This run uses the ASAP7 PDK with modified .lib files. The gates' delay, capacitance and power values were changed, so the results differ from those of the original ASAP7. The other PDK files (.lef, .gds, wire RC) are unchanged.

`src/rtl/sprite_pkg.sv`:
```
// Shared register-map offsets, CTRL bit indices, field positions and the
// coordinate clamp used by the sprite position table.
package sprite_pkg;

   // CTRL and STATUS sit immediately after the POS[] block.
   localparam int CTRL_OFS      = 0;
   localparam int STATUS_OFS    = 1;

   localparam int COMMIT_BIT    = 0;
   localparam int IMMEDIATE_BIT = 1;

   localparam int X_LSB         = 0;
   localparam int Y_LSB         = 16;
   localparam int FRAME_CNT_LSB = 16;

   function automatic logic [15:0] clamp_coord(input logic [15:0] value,
                                                input logic [15:0] limit);
      return (value >= limit) ? (limit - 16'd1) : value;
   endfunction

endpackage

```
`src/rtl/frame_tick_sync.sv`:
```
// Two-flop synchroniser for the asynchronous frame strobe followed by a
// rising-edge detector; tick is high for exactly one clk cycle per edge.
module frame_tick_sync (
   input  logic clk,
   input  logic rst,
   input  logic async_in,
   output logic tick
);

   logic [1:0] sync_reg;
   logic       prev_reg;

   always_ff @(posedge clk or posedge rst) begin
      if (rst) begin
         sync_reg <= 2'b00;
         prev_reg <= 1'b0;
      end else begin
         sync_reg <= {sync_reg[0], async_in};
         prev_reg <= sync_reg[1];
      end
   end

   assign tick = sync_reg[1] & ~prev_reg;

endmodule

```
`src/rtl/sprite_position_table.sv`:
```
// Double-banked sprite X/Y table: CPU writes go to the shadow bank, which is
// copied to the active (renderer-facing) bank on the first frame tick after a commit.
module sprite_position_table
   import sprite_pkg::*;
#(
   parameter int N_SPRITES = 8,
   parameter int COORD_W   = 10,
   parameter int X_MAX     = 640,
   parameter int Y_MAX     = 480,
   parameter int ADDR_W    = 4
) (
   input  logic                             clk_clk,
   input  logic                             reset_reset,
   input  logic [ADDR_W-1:0]                avs_address,
   input  logic                             avs_write,
   input  logic [31:0]                      avs_writedata,
   input  logic                             avs_read,
   output logic [31:0]                      avs_readdata,
   input  logic                             refresh_image_export,
   output logic [N_SPRITES*2*COORD_W-1:0]   position_table_export,
   output logic                             commit_done_export
);

   localparam int ENTRY_W = 2 * COORD_W;
   localparam logic [ADDR_W-1:0] CTRL_ADDR   = ADDR_W'(N_SPRITES + CTRL_OFS);
   localparam logic [ADDR_W-1:0] STATUS_ADDR = ADDR_W'(N_SPRITES + STATUS_OFS);

   logic                           tick;
   logic                           pending_reg;
   logic                           immediate_reg;
   logic                           commit_done_reg;
   logic [15:0]                    frame_count_reg;
   logic [31:0]                    readdata_reg;
   logic [31:0]                    readdata_next;
   logic [N_SPRITES*ENTRY_W-1:0]   shadow_flat;
   logic [15:0]                    x_clamped;
   logic [15:0]                    y_clamped;
   logic [ENTRY_W-1:0]             wr_entry;
   logic                           ctrl_write;
   logic                           commit_write;
   logic                           swap;
   logic                           unused_bits;

   frame_tick_sync u_frame_tick_sync (
      .clk      (clk_clk),
      .rst      (reset_reset),
      .async_in (refresh_image_export),
      .tick     (tick)
   );

   assign x_clamped   = clamp_coord(16'(avs_writedata[X_LSB +: COORD_W]), 16'(X_MAX));
   assign y_clamped   = clamp_coord(16'(avs_writedata[Y_LSB +: COORD_W]), 16'(Y_MAX));
   assign wr_entry    = {y_clamped[COORD_W-1:0], x_clamped[COORD_W-1:0]};
   assign unused_bits = ^{avs_writedata, x_clamped, y_clamped};

   assign ctrl_write   = avs_write && (avs_address == CTRL_ADDR);
   assign commit_write = ctrl_write && avs_writedata[COMMIT_BIT];
   // A commit arriving on the tick itself defers to the next frame.
   assign swap         = tick && pending_reg && !commit_write;

   genvar gi;
   generate
      for (gi = 0; gi < N_SPRITES; gi++) begin : g_chan
         logic [ENTRY_W-1:0] shadow_reg;
         logic [ENTRY_W-1:0] active_reg;
         logic               pos_write;

         assign pos_write = avs_write && (avs_address == ADDR_W'(gi));

         // The swap copies the pre-write shadow; an immediate write wins over it.
         always_ff @(posedge clk_clk or posedge reset_reset) begin
            if (reset_reset) begin
               shadow_reg <= '0;
               active_reg <= '0;
            end else begin
               if (pos_write)
                  shadow_reg <= wr_entry;
               if (pos_write && immediate_reg)
                  active_reg <= wr_entry;
               else if (swap)
                  active_reg <= shadow_reg;
            end
         end

         assign shadow_flat[gi*ENTRY_W +: ENTRY_W]           = shadow_reg;
         assign position_table_export[gi*ENTRY_W +: ENTRY_W] = active_reg;
      end
   endgenerate

   always_comb begin
      readdata_next = '0;
      for (int i = 0; i < N_SPRITES; i++) begin
         if (32'(avs_address) == i) begin
            readdata_next[X_LSB +: COORD_W] = shadow_flat[i*ENTRY_W +: COORD_W];
            readdata_next[Y_LSB +: COORD_W] = shadow_flat[i*ENTRY_W+COORD_W +: COORD_W];
         end
      end
      if (avs_address == CTRL_ADDR)
         readdata_next[IMMEDIATE_BIT] = immediate_reg;
      if (avs_address == STATUS_ADDR) begin
         readdata_next[0]                  = pending_reg;
         readdata_next[FRAME_CNT_LSB +: 16] = frame_count_reg;
      end
   end

   always_ff @(posedge clk_clk or posedge reset_reset) begin
      if (reset_reset) begin
         pending_reg     <= 1'b0;
         immediate_reg   <= 1'b0;
         commit_done_reg <= 1'b0;
         frame_count_reg <= 16'd0;
         readdata_reg    <= 32'd0;
      end else begin
         commit_done_reg <= swap;
         if (tick)
            frame_count_reg <= frame_count_reg + 16'd1;
         if (commit_write)
            pending_reg <= 1'b1;
         else if (swap)
            pending_reg <= 1'b0;
         if (ctrl_write)
            immediate_reg <= avs_writedata[IMMEDIATE_BIT];
         if (avs_read)
            readdata_reg <= readdata_next;
      end
   end

   assign avs_readdata       = readdata_reg;
   assign commit_done_export = commit_done_reg;

endmodule

```
`config.mk`:
```
export PLATFORM = asap7
export DESIGN_NAME = sprite_position_table
export DESIGN_NICKNAME = d
export VERILOG_FILES = /design/src/rtl/sprite_pkg.sv /design/src/rtl/frame_tick_sync.sv /design/src/rtl/sprite_position_table.sv
export SDC_FILE = /design/constraint.sdc
export NUM_CORES = 1
export LEC_CHECK = 0
export ABC_AREA = 1
export BUFFER_PORTS_ARGS = -buffer_cell BUFx2_ASAP7_75t_R
export CELL_PAD_IN_SITES_DETAIL_PLACEMENT = 1
export CELL_PAD_IN_SITES_GLOBAL_PLACEMENT = 1
export CORE_UTILIZATION = 45
export CORNER = TC
export CTS_CLUSTER_DIAMETER = 15
export DETAILED_ROUTE_END_ITERATION = 8
export PLACE_DENSITY = 0.84
export SLEW_MARGIN = 20
export SYNTH_ARGS = -nofsm -noshare
export SYNTH_HDL_FRONTEND = slang
export SYNTH_SLANG_ARGS = --single-unit
export TC_NLDM_LIB_FILES = /design/modified/asap7sc7p5t_AO_RVT_TT_nldm_211120.lib /design/modified/asap7sc7p5t_INVBUF_RVT_TT_nldm_220122.lib /design/modified/asap7sc7p5t_OA_RVT_TT_nldm_211120.lib /design/modified/asap7sc7p5t_SIMPLE_RVT_TT_nldm_211120.lib /design/modified/asap7sc7p5t_SEQ_RVT_TT_nldm_220123.lib
export TNS_END_PERCENT = 100
```
`constraint.sdc`:
```
# times in ps, capacitances in fF
create_clock -name clk_clk -period 2080 [get_ports clk_clk]
set_input_delay 624 -clock clk_clk [delete_from_list [all_inputs] [get_ports clk_clk]]
set_output_delay 624 -clock clk_clk [all_outputs]
set_load 0.5 [all_outputs]
```
`asap7_excerpts/config.mk`:
```
# Some lines of asap7/config.mk
# The design's config.mk overrides what is set with ?=.
export DONT_USE_CELLS          = *x1p*_ASAP7* *xp*_ASAP7*
export DONT_USE_CELLS          += SDF* ICG*
export IO_PLACER_H             ?= M4
export IO_PLACER_V             ?= M5
export PLACE_DENSITY ?= 0.60
export MIN_ROUTING_LAYER       ?= M2
export MIN_CLK_ROUTING_LAYER   ?= M4
export MAX_ROUTING_LAYER       ?= M7
```
`asap7_excerpts/tech.lef`:
```
# Some lines of asap7/lef/asap7_tech_1x_201209.lef
LAYER M1
  TYPE ROUTING ;
  DIRECTION VERTICAL ;
  PITCH 0.036 ;
  WIDTH 0.018 ;
END M1
LAYER M2
  TYPE ROUTING ;
  DIRECTION HORIZONTAL ;
  WIDTH 0.018 ;
  PITCH 0.045 0.036 ;
END M2
LAYER M3
  TYPE ROUTING ;
  DIRECTION VERTICAL ;
  PITCH 0.036 ;
  WIDTH 0.018 ;
END M3
LAYER M4
  TYPE ROUTING ;
  DIRECTION HORIZONTAL ;
  PITCH 0.048 ;
  WIDTH 0.024 ;
END M4
LAYER M5
  TYPE ROUTING ;
  DIRECTION VERTICAL ;
  PITCH 0.048 ;
  WIDTH 0.024 ;
END M5
LAYER M6
  TYPE ROUTING ;
  DIRECTION HORIZONTAL ;
  PITCH 0.064 ;
  WIDTH 0.032 ;
END M6
LAYER M7
  TYPE ROUTING ;
  DIRECTION VERTICAL ;
  PITCH 0.064 ;
  WIDTH 0.032 ;
  TYPE ROUTING ;
  DIRECTION VERTICAL ;
END M7
# Some lines of asap7/lef/asap7sc7p5t_28_R_1x_220121a.lef
SITE asap7sc7p5t
  CLASS CORE ;
  SIZE 0.054 BY 0.270 ;
END asap7sc7p5t
```
`asap7_excerpts/setRC.tcl`:
```
# Some lines of asap7/setRC.tcl
# kohm/um and fF/um, for estimates until the routed wires are extracted.
set_layer_rc -layer M2 -resistance 4.62311E-02 -capacitance 1.84542E-01
set_layer_rc -layer M3 -resistance 3.63251E-02 -capacitance 1.53955E-01
set_layer_rc -layer M4 -resistance 2.03083E-02 -capacitance 1.89434E-01
set_layer_rc -layer M5 -resistance 1.93005E-02 -capacitance 1.71593E-01
set_layer_rc -layer M6 -resistance 1.18619E-02 -capacitance 1.76146E-01
set_layer_rc -layer M7 -resistance 1.25311E-02 -capacitance 1.47030E-01
set_wire_rc -signal -resistance 3.23151E-02 -capacitance 1.73323E-01
set_wire_rc -clock -resistance 5.13971E-02 -capacitance 1.44549E-01
```
`asap7_excerpts/modified/cells.lib`:
```
/* modified .lib (not the original values) */
/* Excerpt of the modified library that the flow read. It holds, for a selection of cell families,
   the type with the most instances after synthesis. It also covers part of the worst setup path
   after layout. Some of that path's arcs have their delay table, with only the index points near
   the path's slews and loads. Of an arc's conditions, only those that set its delay on the path are
   kept. Further tables are examples, with their first few index points only. Units and nominal
   conditions, the same in each file, are given once. Everything else is left out. */
/* /design/modified/asap7sc7p5t_AO_RVT_TT_nldm_211120.lib (modified) */
library (asap7sc7p5t_AO_RVT_TT_nldm_211120) {
  delay_model : table_lookup;
  capacitive_load_unit (1,ff);
  leakage_power_unit : "1pW";
  time_unit : "1ps";
  voltage_unit : "1V";
  nom_voltage : 0.7;
  lu_table_template (delay_template_7x7_x1) {
    variable_1 : input_net_transition;
    variable_2 : total_output_net_capacitance;
  }
  cell (AO21x1_ASAP7_75t_R) {
    area : 0.08748;
    leakage_power () {
      value : 177.146;
    }
    pin (Y) {
      direction : output;
      function : "(A1 * A2) + (B)";
    }
    pin (A1) {
      direction : input;
      capacitance : 0.45594;
      rise_capacitance : 0.45594;
      fall_capacitance : 0.448933;
    }
    pin (A2) {
      direction : input;
      capacitance : 0.467416;
      rise_capacitance : 0.467416;
      fall_capacitance : 0.46708;
    }
    pin (B) {
      direction : input;
      capacitance : 0.468004;
      rise_capacitance : 0.462898;
      fall_capacitance : 0.468004;
    }
  }
  cell (AOI21x1_ASAP7_75t_R) {
    area : 0.11664;
    pin (Y) {
      direction : output;
      function : "(!A1 * !B) + (!A2 * !B)";
      timing () {
        related_pin : "B";
        timing_sense : negative_unate;
        timing_type : combinational;
        when : "(A1 * !A2)";
        cell_rise (delay_template_7x7_x1) {
          index_1 ("5, 10, 20, 40");
          index_2 ("0.36, 0.72");
          values ( \
            "7.56971, 8.83745", \
            "8.86204, 10.1085", \
            "11.2463, 12.7973", \
            "14.4803, 16.4862" \
          );
        }
      }
    }
    pin (A1) {
      direction : input;
      capacitance : 0.912266;
      rise_capacitance : 0.901041;
      fall_capacitance : 0.912266;
    }
    pin (A2) {
      direction : input;
      capacitance : 0.789897;
      rise_capacitance : 0.789897;
      fall_capacitance : 0.789221;
    }
    pin (B) {
      direction : input;
      capacitance : 0.930183;
      rise_capacitance : 0.930183;
      fall_capacitance : 0.928568;
    }
  }
}
/* /design/modified/asap7sc7p5t_INVBUF_RVT_TT_nldm_220122.lib (modified) */
library (asap7sc7p5t_INVBUF_RVT_TT_nldm_211120) {
  lu_table_template (delay_template_7x7_x1) {
    variable_1 : input_net_transition;
    variable_2 : total_output_net_capacitance;
  }
  power_lut_template (power_template_7x7_x1) {
    variable_1 : input_transition_time;
    variable_2 : total_output_net_capacitance;
  }
  cell (BUFx2_ASAP7_75t_R) {
    area : 0.0729;
    leakage_power () {
      value : 117.326;
    }
    pin (Y) {
      direction : output;
      function : "A";
    }
    pin (A) {
      direction : input;
      capacitance : 0.45948;
      rise_capacitance : 0.45948;
      fall_capacitance : 0.459438;
    }
  }
  cell (BUFx6f_ASAP7_75t_R) {
    area : 0.1458;
    pin (Y) {
      direction : output;
      function : "A";
      timing () {
        related_pin : "A";
        timing_sense : positive_unate;
        timing_type : combinational;
        cell_rise (delay_template_7x7_x1) {
          index_1 ("40, 80");
          index_2 ("46.08, 92.16");
          values ( \
            "54.3843, 84.9457", \
            "61.3496, 91.8561" \
          );
        }
      }
    }
    pin (A) {
      direction : input;
      capacitance : 1.03447;
      rise_capacitance : 1.03345;
      fall_capacitance : 1.03447;
    }
  }
  cell (INVx1_ASAP7_75t_R) {
    area : 0.04374;
    leakage_power () {
      value : 57.2979;
    }
    pin (Y) {
      direction : output;
      function : "!A";
      timing () {
        related_pin : "A";
        timing_sense : negative_unate;
        timing_type : combinational;
        cell_rise (delay_template_7x7_x1) {
          index_1 ("5, 10, 20, 40");
          index_2 ("0.72, 1.44, 2.88, 5.76, 11.52");
          values ( \
            "5.52572, 7.873, 12.4604, 21.5805, 39.7529", \
            "6.95949, 9.29272, 13.8503, 22.9904, 41.1532", \
            "9.27456, 12.2149, 16.9317, 25.966, 44.0334", \
            "12.5519, 16.5589, 22.5889, 31.9695, 50.0104" \
          );
        }
      }
      internal_power () {
        related_pin : "A";
        rise_power (power_template_7x7_x1) {
          index_1 ("5, 10, 20");
          index_2 ("0.72, 1.44, 2.88");
          values ( \
            "0.117929, 0.121014, 0.123099", \
            "0.11275, 0.115661, 0.116552", \
            "0.110934, 0.112774, 0.116432" \
          );
        }
      }
    }
    pin (A) {
      direction : input;
      capacitance : 0.595131;
      rise_capacitance : 0.595131;
      fall_capacitance : 0.594861;
    }
  }
}
/* /design/modified/asap7sc7p5t_OA_RVT_TT_nldm_211120.lib (modified) */
library (asap7sc7p5t_OA_RVT_TT_nldm_211120) {
  lu_table_template (delay_template_7x7_x1) {
    variable_1 : input_net_transition;
    variable_2 : total_output_net_capacitance;
  }
  cell (OAI21x1_ASAP7_75t_R) {
    area : 0.11664;
    leakage_power () {
      value : 196.119;
    }
    pin (Y) {
      direction : output;
      function : "(!A1 * !A2) + (!B)";
      timing () {
        related_pin : "A1";
        timing_sense : negative_unate;
        timing_type : combinational;
        cell_rise (delay_template_7x7_x1) {
          index_1 ("5, 10, 20");
          index_2 ("0.72, 1.44, 2.88");
          values ( \
            "10.7449, 13.7087, 19.5907", \
            "12.3225, 15.3161, 21.2352", \
            "15.595, 18.7439, 24.6837" \
          );
        }
      }
    }
    pin (A1) {
      direction : input;
      capacitance : 0.867672;
      rise_capacitance : 0.867672;
      fall_capacitance : 0.855699;
    }
    pin (A2) {
      direction : input;
      capacitance : 0.742948;
      rise_capacitance : 0.742948;
      fall_capacitance : 0.742889;
    }
    pin (B) {
      direction : input;
      capacitance : 0.975538;
      rise_capacitance : 0.973869;
      fall_capacitance : 0.975538;
    }
  }
}
/* /design/modified/asap7sc7p5t_SIMPLE_RVT_TT_nldm_211120.lib (modified) */
library (asap7sc7p5t_SIMPLE_RVT_TT_nldm_211120) {
  lu_table_template (delay_template_7x7_x1) {
    variable_1 : input_net_transition;
    variable_2 : total_output_net_capacitance;
  }
  power_lut_template (power_template_7x7_x1) {
    variable_1 : input_transition_time;
    variable_2 : total_output_net_capacitance;
  }
  cell (AND2x2_ASAP7_75t_R) {
    area : 0.08748;
    leakage_power () {
      value : 128.816;
    }
    pin (Y) {
      direction : output;
      function : "(A * B)";
    }
    pin (A) {
      direction : input;
      capacitance : 0.396327;
      rise_capacitance : 0.396327;
      fall_capacitance : 0.385484;
    }
    pin (B) {
      direction : input;
      capacitance : 0.431584;
      rise_capacitance : 0.43134;
      fall_capacitance : 0.431584;
    }
  }
  cell (AND3x2_ASAP7_75t_R) {
    area : 0.10206;
    pin (Y) {
      direction : output;
      function : "(A * B * C)";
      timing () {
        related_pin : "A";
        timing_sense : positive_unate;
        timing_type : combinational;
        cell_fall (delay_template_7x7_x1) {
          index_1 ("10, 20, 40, 80");
          index_2 ("2.88, 5.76");
          values ( \
            "17.9278, 22.2671", \
            "20.8975, 25.2075", \
            "25.8927, 30.349", \
            "32.7406, 37.3119" \
          );
        }
      }
    }
    pin (A) {
      direction : input;
      capacitance : 0.484176;
      rise_capacitance : 0.483116;
      fall_capacitance : 0.484176;
    }
    pin (B) {
      direction : input;
      capacitance : 0.45166;
      rise_capacitance : 0.45166;
      fall_capacitance : 0.442283;
    }
    pin (C) {
      direction : input;
      capacitance : 0.478973;
      rise_capacitance : 0.478973;
      fall_capacitance : 0.46893;
    }
  }
  cell (NAND2x1_ASAP7_75t_R) {
    area : 0.08748;
    leakage_power () {
      value : 108.57;
    }
    pin (Y) {
      direction : output;
      function : "(!A) + (!B)";
      timing () {
        related_pin : "A";
        timing_sense : negative_unate;
        timing_type : combinational;
        cell_rise (delay_template_7x7_x1) {
          index_1 ("5, 10");
          index_2 ("0.72, 1.44, 2.88");
          values ( \
            "12.3487, 15.8761, 22.7561", \
            "14.3901, 18.0333, 24.8903" \
          );
        }
      }
    }
    pin (A) {
      direction : input;
      capacitance : 0.910968;
      rise_capacitance : 0.910968;
      fall_capacitance : 0.877653;
    }
    pin (B) {
      direction : input;
      capacitance : 0.911105;
      rise_capacitance : 0.909736;
      fall_capacitance : 0.911105;
    }
  }
  cell (NOR2x1_ASAP7_75t_R) {
    area : 0.08748;
    leakage_power () {
      value : 71.3946;
    }
    pin (Y) {
      direction : output;
      function : "(!A * !B)";
      timing () {
        related_pin : "B";
        timing_sense : negative_unate;
        timing_type : combinational;
        cell_fall (delay_template_7x7_x1) {
          index_1 ("10, 20, 40, 80, 160, 320");
          index_2 ("0.72, 1.44, 2.88, 5.76, 11.52");
          values ( \
            "6.16141, 7.84836, 11.1825, 17.5295, 30.2833", \
            "7.94383, 10.0872, 13.5096, 19.9233, 32.6529", \
            "10.3892, 13.3106, 17.8189, 24.7478, 37.4465", \
            "13.7281, 17.6531, 23.871, 33.1178, 47.4074", \
            "18.3431, 23.699, 32.1584, 44.9415, 63.9869", \
            "24.7287, 32.0173, 43.306, 60.835, 86.4334" \
          );
        }
      }
      internal_power () {
        related_pin : "B";
        rise_power (power_template_7x7_x1) {
          index_1 ("5, 10");
          index_2 ("0.72, 1.44, 2.88");
          values ( \
            "0.132287, 0.13488, 0.136743", \
            "0.128093, 0.132082, 0.133189" \
          );
        }
      }
    }
    pin (A) {
      direction : input;
      capacitance : 0.961306;
      rise_capacitance : 0.925193;
      fall_capacitance : 0.961306;
    }
    pin (B) {
      direction : input;
      capacitance : 0.976493;
      rise_capacitance : 0.976493;
      fall_capacitance : 0.974122;
    }
  }
  cell (TIEHIx1_ASAP7_75t_R) {
    area : 0.04374;
    leakage_power () {
      value : 1.21003;
    }
    pin (H) {
      direction : output;
      function : "1";
    }
  }
  cell (XOR2x2_ASAP7_75t_R) {
    area : 0.16038;
    leakage_power () {
      value : 299.119;
    }
    pin (Y) {
      direction : output;
      function : "(A * !B) + (!A * B)";
      timing () {
        related_pin : "A";
        timing_sense : positive_unate;
        timing_type : combinational;
        when : "!B";
        cell_rise (delay_template_7x7_x1) {
          index_1 ("5, 10, 20");
          index_2 ("1.44, 2.88, 5.76");
          values ( \
            "23.2933, 27.2437, 34.0141", \
            "24.5131, 28.4608, 35.2311", \
            "26.7749, 30.7042, 37.4509" \
          );
        }
      }
    }
    pin (A) {
      direction : input;
      capacitance : 1.00371;
      rise_capacitance : 0.91467;
      fall_capacitance : 1.00371;
    }
    pin (B) {
      direction : input;
      capacitance : 1.05951;
      rise_capacitance : 1.05951;
      fall_capacitance : 1.05113;
    }
  }
}
/* /design/modified/asap7sc7p5t_SEQ_RVT_TT_nldm_220123.lib (modified) */
library (asap7sc7p5t_SEQ_RVT_TT_nldm_220123) {
  lu_table_template (delay_template_7x7) {
    variable_1 : input_net_transition;
    variable_2 : total_output_net_capacitance;
  }
  power_lut_template (passive_power_template_7x1) {
    variable_1 : input_transition_time;
  }
  cell (DFFASRHQNx1_ASAP7_75t_R) {
    area : 0.37908;
    leakage_power () {
      value : 282.784;
    }
    pin (QN) {
      direction : output;
      function : "IQN";
      timing () {
        related_pin : "CLK";
        timing_sense : non_unate;
        timing_type : rising_edge;
        cell_rise (delay_template_7x7) {
          index_1 ("5, 10, 20");
          index_2 ("0.72, 1.44, 2.88");
          values ( \
            "42.0545, 46.3075, 53.3013", \
            "43.4688, 47.7204, 54.7189", \
            "46.2202, 50.486, 57.477" \
          );
        }
      }
    }
    pin (CLK) {
      direction : input;
      capacitance : 0.36569;
      rise_capacitance : 0.36569;
      fall_capacitance : 0.364266;
      internal_power () {
        when : "(!D * !RESETN * !SETN * !QN)";
        rise_power (passive_power_template_7x1) {
          index_1 ("5, 10");
          values ( \
            "0.152198, 0.150542" \
          );
        }
      }
    }
    pin (D) {
      direction : input;
      capacitance : 0.443726;
      rise_capacitance : 0.443726;
      fall_capacitance : 0.441416;
    }
    pin (RESETN) {
      direction : input;
      capacitance : 0.584434;
      rise_capacitance : 0.584434;
      fall_capacitance : 0.582486;
    }
    pin (SETN) {
      direction : input;
      capacitance : 0.852766;
      rise_capacitance : 0.85102;
      fall_capacitance : 0.852766;
    }
    ff (IQN,IQNN) {
      clear : "!SETN";
      clocked_on : "CLK";
      next_state : "!D";
      preset : "!RESETN";
    }
  }
}
```
# results with the modified .lib
# --- The excerpt's cells in the synthesized netlist ---
synth_cells_by_type:
  columns: ["lib_cell", "count", "total_area_um2"]
  rows:
  - ["NOR2x1", 498, 43.565]
  - ["INVx1", 435, 19.027]
  - ["DFFASRHQNx1", 360, 136.469]
  - ["AO21x1", 164, 14.347]
  - ["AOI21x1", 159, 18.546]
  - ["AND2x2", 133, 11.635]
  - ["BUFx2", 84, 6.124]
  - ["BUFx6f", 20, 2.916]
  - ["OAI21x1", 14, 1.633]
  - ["NAND2x1", 14, 1.225]
  - ["XOR2x2", 10, 1.604]
  - ["AND3x2", 1, 0.102]
  - ["TIEHIx1", 1, 0.044]
  - ["types not in the excerpt (15)", 555, 71.544]
  - ["total", 2448, 328.779]

# --- Slew, load and delay along the final worst setup path ---
# Extracted parasitics: loads include the wires, and delays are computed at the effective capacitance, not at the whole load.
layout_path_start:
  path_kind: "input to register"
  port_arrival_ps: 624.0
layout_arcs:
  columns: ["lib_cell", "pins", "edge_in_out", "wire_delay_in_ps", "input_transition_ps", "fanout", "load_cap_fF", "cell_delay_ps", "t_out_ps"]
  rows:
  - ["BUFx2", "A->Y", "fall->fall", 0.2, 0.6, 3, 2.84, 19.7, 643.9]
  - ["INVx1", "A->Y", "fall->rise", 0.2, 14.3, 1, 1.04, 9.1, 653.1]
  - ["NOR2x1", "B->Y", "rise->fall", 0.0, 10.7, 5, 3.58, 12.5, 665.7]
  - ["AND3x2", "A->Y", "fall->fall", 0.4, 21.4, 4, 5.26, 24.0, 690.1]
  - ["AOI21x1", "A2->Y", "fall->rise", 1.6, 20.5, 19, 18.55, 69.3, 761.0]
  - ["BUFx3", "A->Y", "rise->rise", 3.9, 150.7, 4, 6.17, 47.8, 812.7]
  - ["BUFx16f", "A->Y", "rise->rise", 1.1, 26.1, 33, 34.22, 29.8, 843.6]
  - ["BUFx16f", "A->Y", "rise->rise", 9.1, 40.3, 34, 31.78, 30.7, 883.4]
  - ["BUFx6f", "A->Y", "rise->rise", 12.8, 48.4, 79, 80.83, 45.8, 942.0]
  - ["NOR2x1", "B->Y", "rise->fall", 72.4, 250.1, 1, 0.66, 21.4, 1035.8]
  - ["INVx1", "A->Y", "fall->rise", 0.0, 26.0, 5, 5.30, 25.9, 1061.8]
  - ["NOR2x1", "B->Y", "rise->fall", 0.6, 42.0, 1, 1.11, 12.1, 1074.6]
  - ["AOI21x1", "B->Y", "fall->rise", 0.1, 12.3, 1, 0.50, 9.9, 1084.6]
layout_path_end:
  arrival_time_ps: 1084.6
  required_ps: 2152.7
  slack_ps: 1068.0

# results with the modified .lib
==> flow_metrics.py <==
metrics = {
    "logic_synthesis": {
        "synthTopCellsByArea": "DFFASRHQNx1 (42%), NOR2x1 (13%), NOR3x1 (13%), INVx1 (5.8%), AOI21x1 (5.6%)",
        "yosys_register_bits": 360,
        "async_flop_share_pct": 100,
        "postSynthCellCount": 2448,
        "yosysWarnings": 1,
        "synth.distinct_cells": 28,
        "netlist_area_sq_um": 329,
        "synth_flop_cell": "DFFASRHQNx1",
        "synth_comb_area_leader": "simple AND/OR/NAND/NOR gates",
        "synth_adder_area_share_pct": 0,
        "yosys.area_share.simple_pct": 33.3,
        "syn_avg_cell_area_sq_um": 0.134,
        "synth_top_area_share_pct": 41.5,
        "ys_seq_area_share_pct": 41.5,
        "synth_compound_area_share_pct": 12.8,
        "synth_xor_area_share_pct": 0.488,
        "yosysTopAreaCell": "DFFASRHQNx1",
    },
    "worst_setup_path": {
        "slowest_delay_ps": 69,
        "crit_top_cell": "NOR2x1",
        "cp_num_buf_inv": 7,
        "crit_fanout": 79,
        "r2r_setup_slack_ps": 1562,
        "r2r-end": "g_chan[2].active_reg[9]$_DFFE_PP0P_",
        "reg2regPathDepth": 12,
        "critPathArrivalTime_ps": 1085,
        "crit_path_start": "avs_address[3]",
        "crit_type": "in -> reg",
        "critical_path.top_delay_family": "buffers and inverters",
        "crit_path_cell_trace": "BUFx2 > INVx1 > NOR2x1 > AND3x2 > AOI21x1 > BUFx3 > BUFx16f > BUFx16f > BUFx6f > NOR2x1 > INVx1 > NOR2x1 > AOI21x1",
        "critPathLaunchType": "primary input",
        "slowest_stage": "AOI21x1",
        "timing.rr.start": "u_frame_tick_sync.sync_reg[1]$_DFF_PP0_",
        "end_kind": "flop",
        "required_ps": 2153,
    },
    "placed_design": {
        "place.port_buffers": 215,
        "place.gp.congestion": 0.611,
        "dpl.hpwl_um": 6300,
    },
    "die": {
        "io_pins": 234,
        "placeableCoreArea_sq_um": 722,
        "die_x_um": 29.0,
        "start_util_pct": 45.6,
        "die_height_um": 29.0,
        "dieArea_sq_um": 843,
        "rows": 99,
    },
    "clock_network": {
        "path_clk_slew_ps": 16,
        "h-tree-depth": 1,
        "post-cts-setup-buffer-count": 0,
        "clk_latency_ps": 92,
        "cts_made_buffers": 23,
        "cts_hold_buf": 0,
        "cts_tree": "done",
        "clockBufferDepth": 3,
        "cts_root_buf": "BUFx8",
        "cts_resized": 0,
        "clock-sinks": 360,
    },
    "sta": {
        "maxSlewViolCount": 0,
        "period_minus_slack_ps": 1012,
        "tns_ps": 0,
        "rsz0062_at_grt": "false",
        "hold_viol_final": 0,
        "final.period_utilization_pct": 48.7,
        "maxSlewHeadroom_pct": 20.5,
        "max_freq_mhz": 988,
        "clock_skew_ps": 9.50,
        "finalSetupViolations": 0,
        "worstMarginPinSlew_ps": 255,
    },
    "grt": {
        "grt_overflow_total": 0,
        "grt_max_degree": 134,
        "grt_pass1_wl_um": 13000,
        "grt_pass1_vias": 20800,
        "grt.total_usage_pct": 12.6,
    },
    "outcome": {
        "status": "completed",
    },
    "finish": {
        "finalNetCount": 2958,
        "final_core_util_pct": 50.4,
        "syn2layout_area_growth_pct": 10.7,
        "drive_gt1_share_pct": 17.9,
        "largest_reg_flops": 160,
        "n_antenna_cell": 0,
    },
    "hold_path": {
        "hold_path.class": "reg -> reg",
        "holdPathEnd": "u_frame_tick_sync.sync_reg[1]$_DFF_PP0_",
        "hp-start": "u_frame_tick_sync.sync_reg[0]$_DFF_PP0_",
        "hold-path-cell-count": 1,
    },
    "route": {
        "final_antenna_net_count": 0,
        "drt_iter0_drc": 570,
        "viasPerCell": 7.25,
        "wl_per_cell_um": 2.84,
        "via_count": 23000,
        "wl_um": 9030,
        "drc": 0,
        "drt_pass1_iterations": 4,
    },
    "run": {
        "cap_violations": 0,
    },
    "pwr": {
        "ir_drop_mv": 0.701,
        "power_leakage_uw": 0.225,
        "p_per_area_nw_per_um2": 1650,
    },
}
==> cells by family (layout without fill, tap and decap cells) <==
kind of cell	after synthesis	count (layout)
simple gates	1017	1017
buf+inv	671	790
compound gates	388	388
flops	360	360
xor+xnor	10	10
other cells	2	366
==> how the worst max path moves through the flow <==
stage / to / slack (ps) / cells past startpoint
floorplan: avs_readdata[0]$_DFFE_PP0P_ / 823 / 1
global placement: g_chan[2].active_reg[7]$_DFFE_PP0P_ / 990 / 11
detailed placement: g_chan[2].active_reg[7]$_DFFE_PP0P_ / 980 / 11
CTS: g_chan[2].active_reg[9]$_DFFE_PP0P_ / 1074 / 11
global route: g_chan[2].active_reg[7]$_DFFE_PP0P_ / 1077 / 13
finish: g_chan[2].active_reg[9]$_DFFE_PP0P_ / 1068 / 13
==> power by group <==
part / leakage, uW / switching (uW) / total [uW] / internal, uW
Combinational: 0.152 / 151 / 248 / 97.7
Clock: 0.0116 / 68.4 / 120 / 51.6
Sequential: 0.0616 / 71.2 / 232 / 161
Total: 0.225 / 290 / 601 / 310
==> routing by layer <==
| layer | up-vias | part of all wire (%) | routed length (um) | global-route usage, % |
|---|---|---|---|---|
| M3 | 1482 | 51 | 4570 | 26.7 |
| M4 | 168 | 12 | 1050 | 2.81 |
| M2 | 13300 | 35 | 3200 | 30.2 |
| M6 | 0 | 0 | 0 | 0 |
| M5 | 2 | 2.4 | 213 | 1.79 |
| M7 | - | 0 | 0 | 0 |
| M1 | 8049 | - | - | - |
==> per-stage QoR <==
stage	cells	worst slack (ps)	hold slack, ps	total power, uW	cell area (sq um)
after floorplan	2812	823	36.8	403	345
after global placement	3137	990	38.3	476	354
after detailed placement	3137	980	39.0	481	354
after CTS	3176	1074	39.7	602	363
after global routing	3179	1077	41.2	629	364
final	3179	1068	39.3	601	364
==> Yosys cell counts (2+ instances only) <==
cell,instances
AND2x2,133
AND3x1,85
AO21x1,164
AOI211x1,4
AOI21x1,159
AOI221x1,7
AOI22x1,34
BUFx12f,9
BUFx2,84
BUFx3,38
BUFx4f,3
BUFx6f,20
DFFASRHQNx1,360
INVx1,435
INVx2,81
NAND2x1,14
NAND2x2,2
NOR2x1,498
NOR2x2,17
NOR3x1,266
OA21x2,6
OAI21x1,14
XOR2x2,10
==> worst reg2reg max path: stages (launching register included) <==
cell and delay (ps):
DFFASRHQNx1 52, NOR2x1 24, AND2x2 25, INVx1 9
AOI21x1 68, BUFx3 52, BUFx16f 31, BUFx16f 40
BUFx6f 59, NOR2x1 94, INVx1 26, NOR2x1 13
AOI21x1 10
==> cell type report <==
type / count / area (sq um)
Fill cell: 4927 / 358
Multi-Input combinational cell: 1415 / 153
Sequential cell: 360 / 136
Inverter: 517 / 23.9
Timing Repair Buffer: 234 / 18.2
Tie cell: 366 / 16.0
Clock buffer: 28 / 7.61
Tap cell: 248 / 7.23
Clock inverter: 11 / 1.21
==> placed cells by master, fill, tap and decap left out, types with 4 or more instances in the layout <==
master / instances
NOR2x1: 498
OAI21x1: 14
OA21x2: 6
AOI211x1: 4
INVx1: 434
BUFx8: 6
DFFASRHQNx1: 360
NAND2x1: 14
AND3x1: 85
AO21x1: 164
AOI221x1: 7
BUFx3: 13
NOR3x1: 266
XOR2x2: 10
INVx3: 4
INVx4: 7
AOI21x1: 159
NOR2x2: 17
TIEHIx1: 360
BUFx16f: 23
BUFx2: 217
AND2x2: 133
TIELOx1: 6
INVx2: 80
AOI22x1: 34
Note: power is estimated with default switching activity, not from simulation.
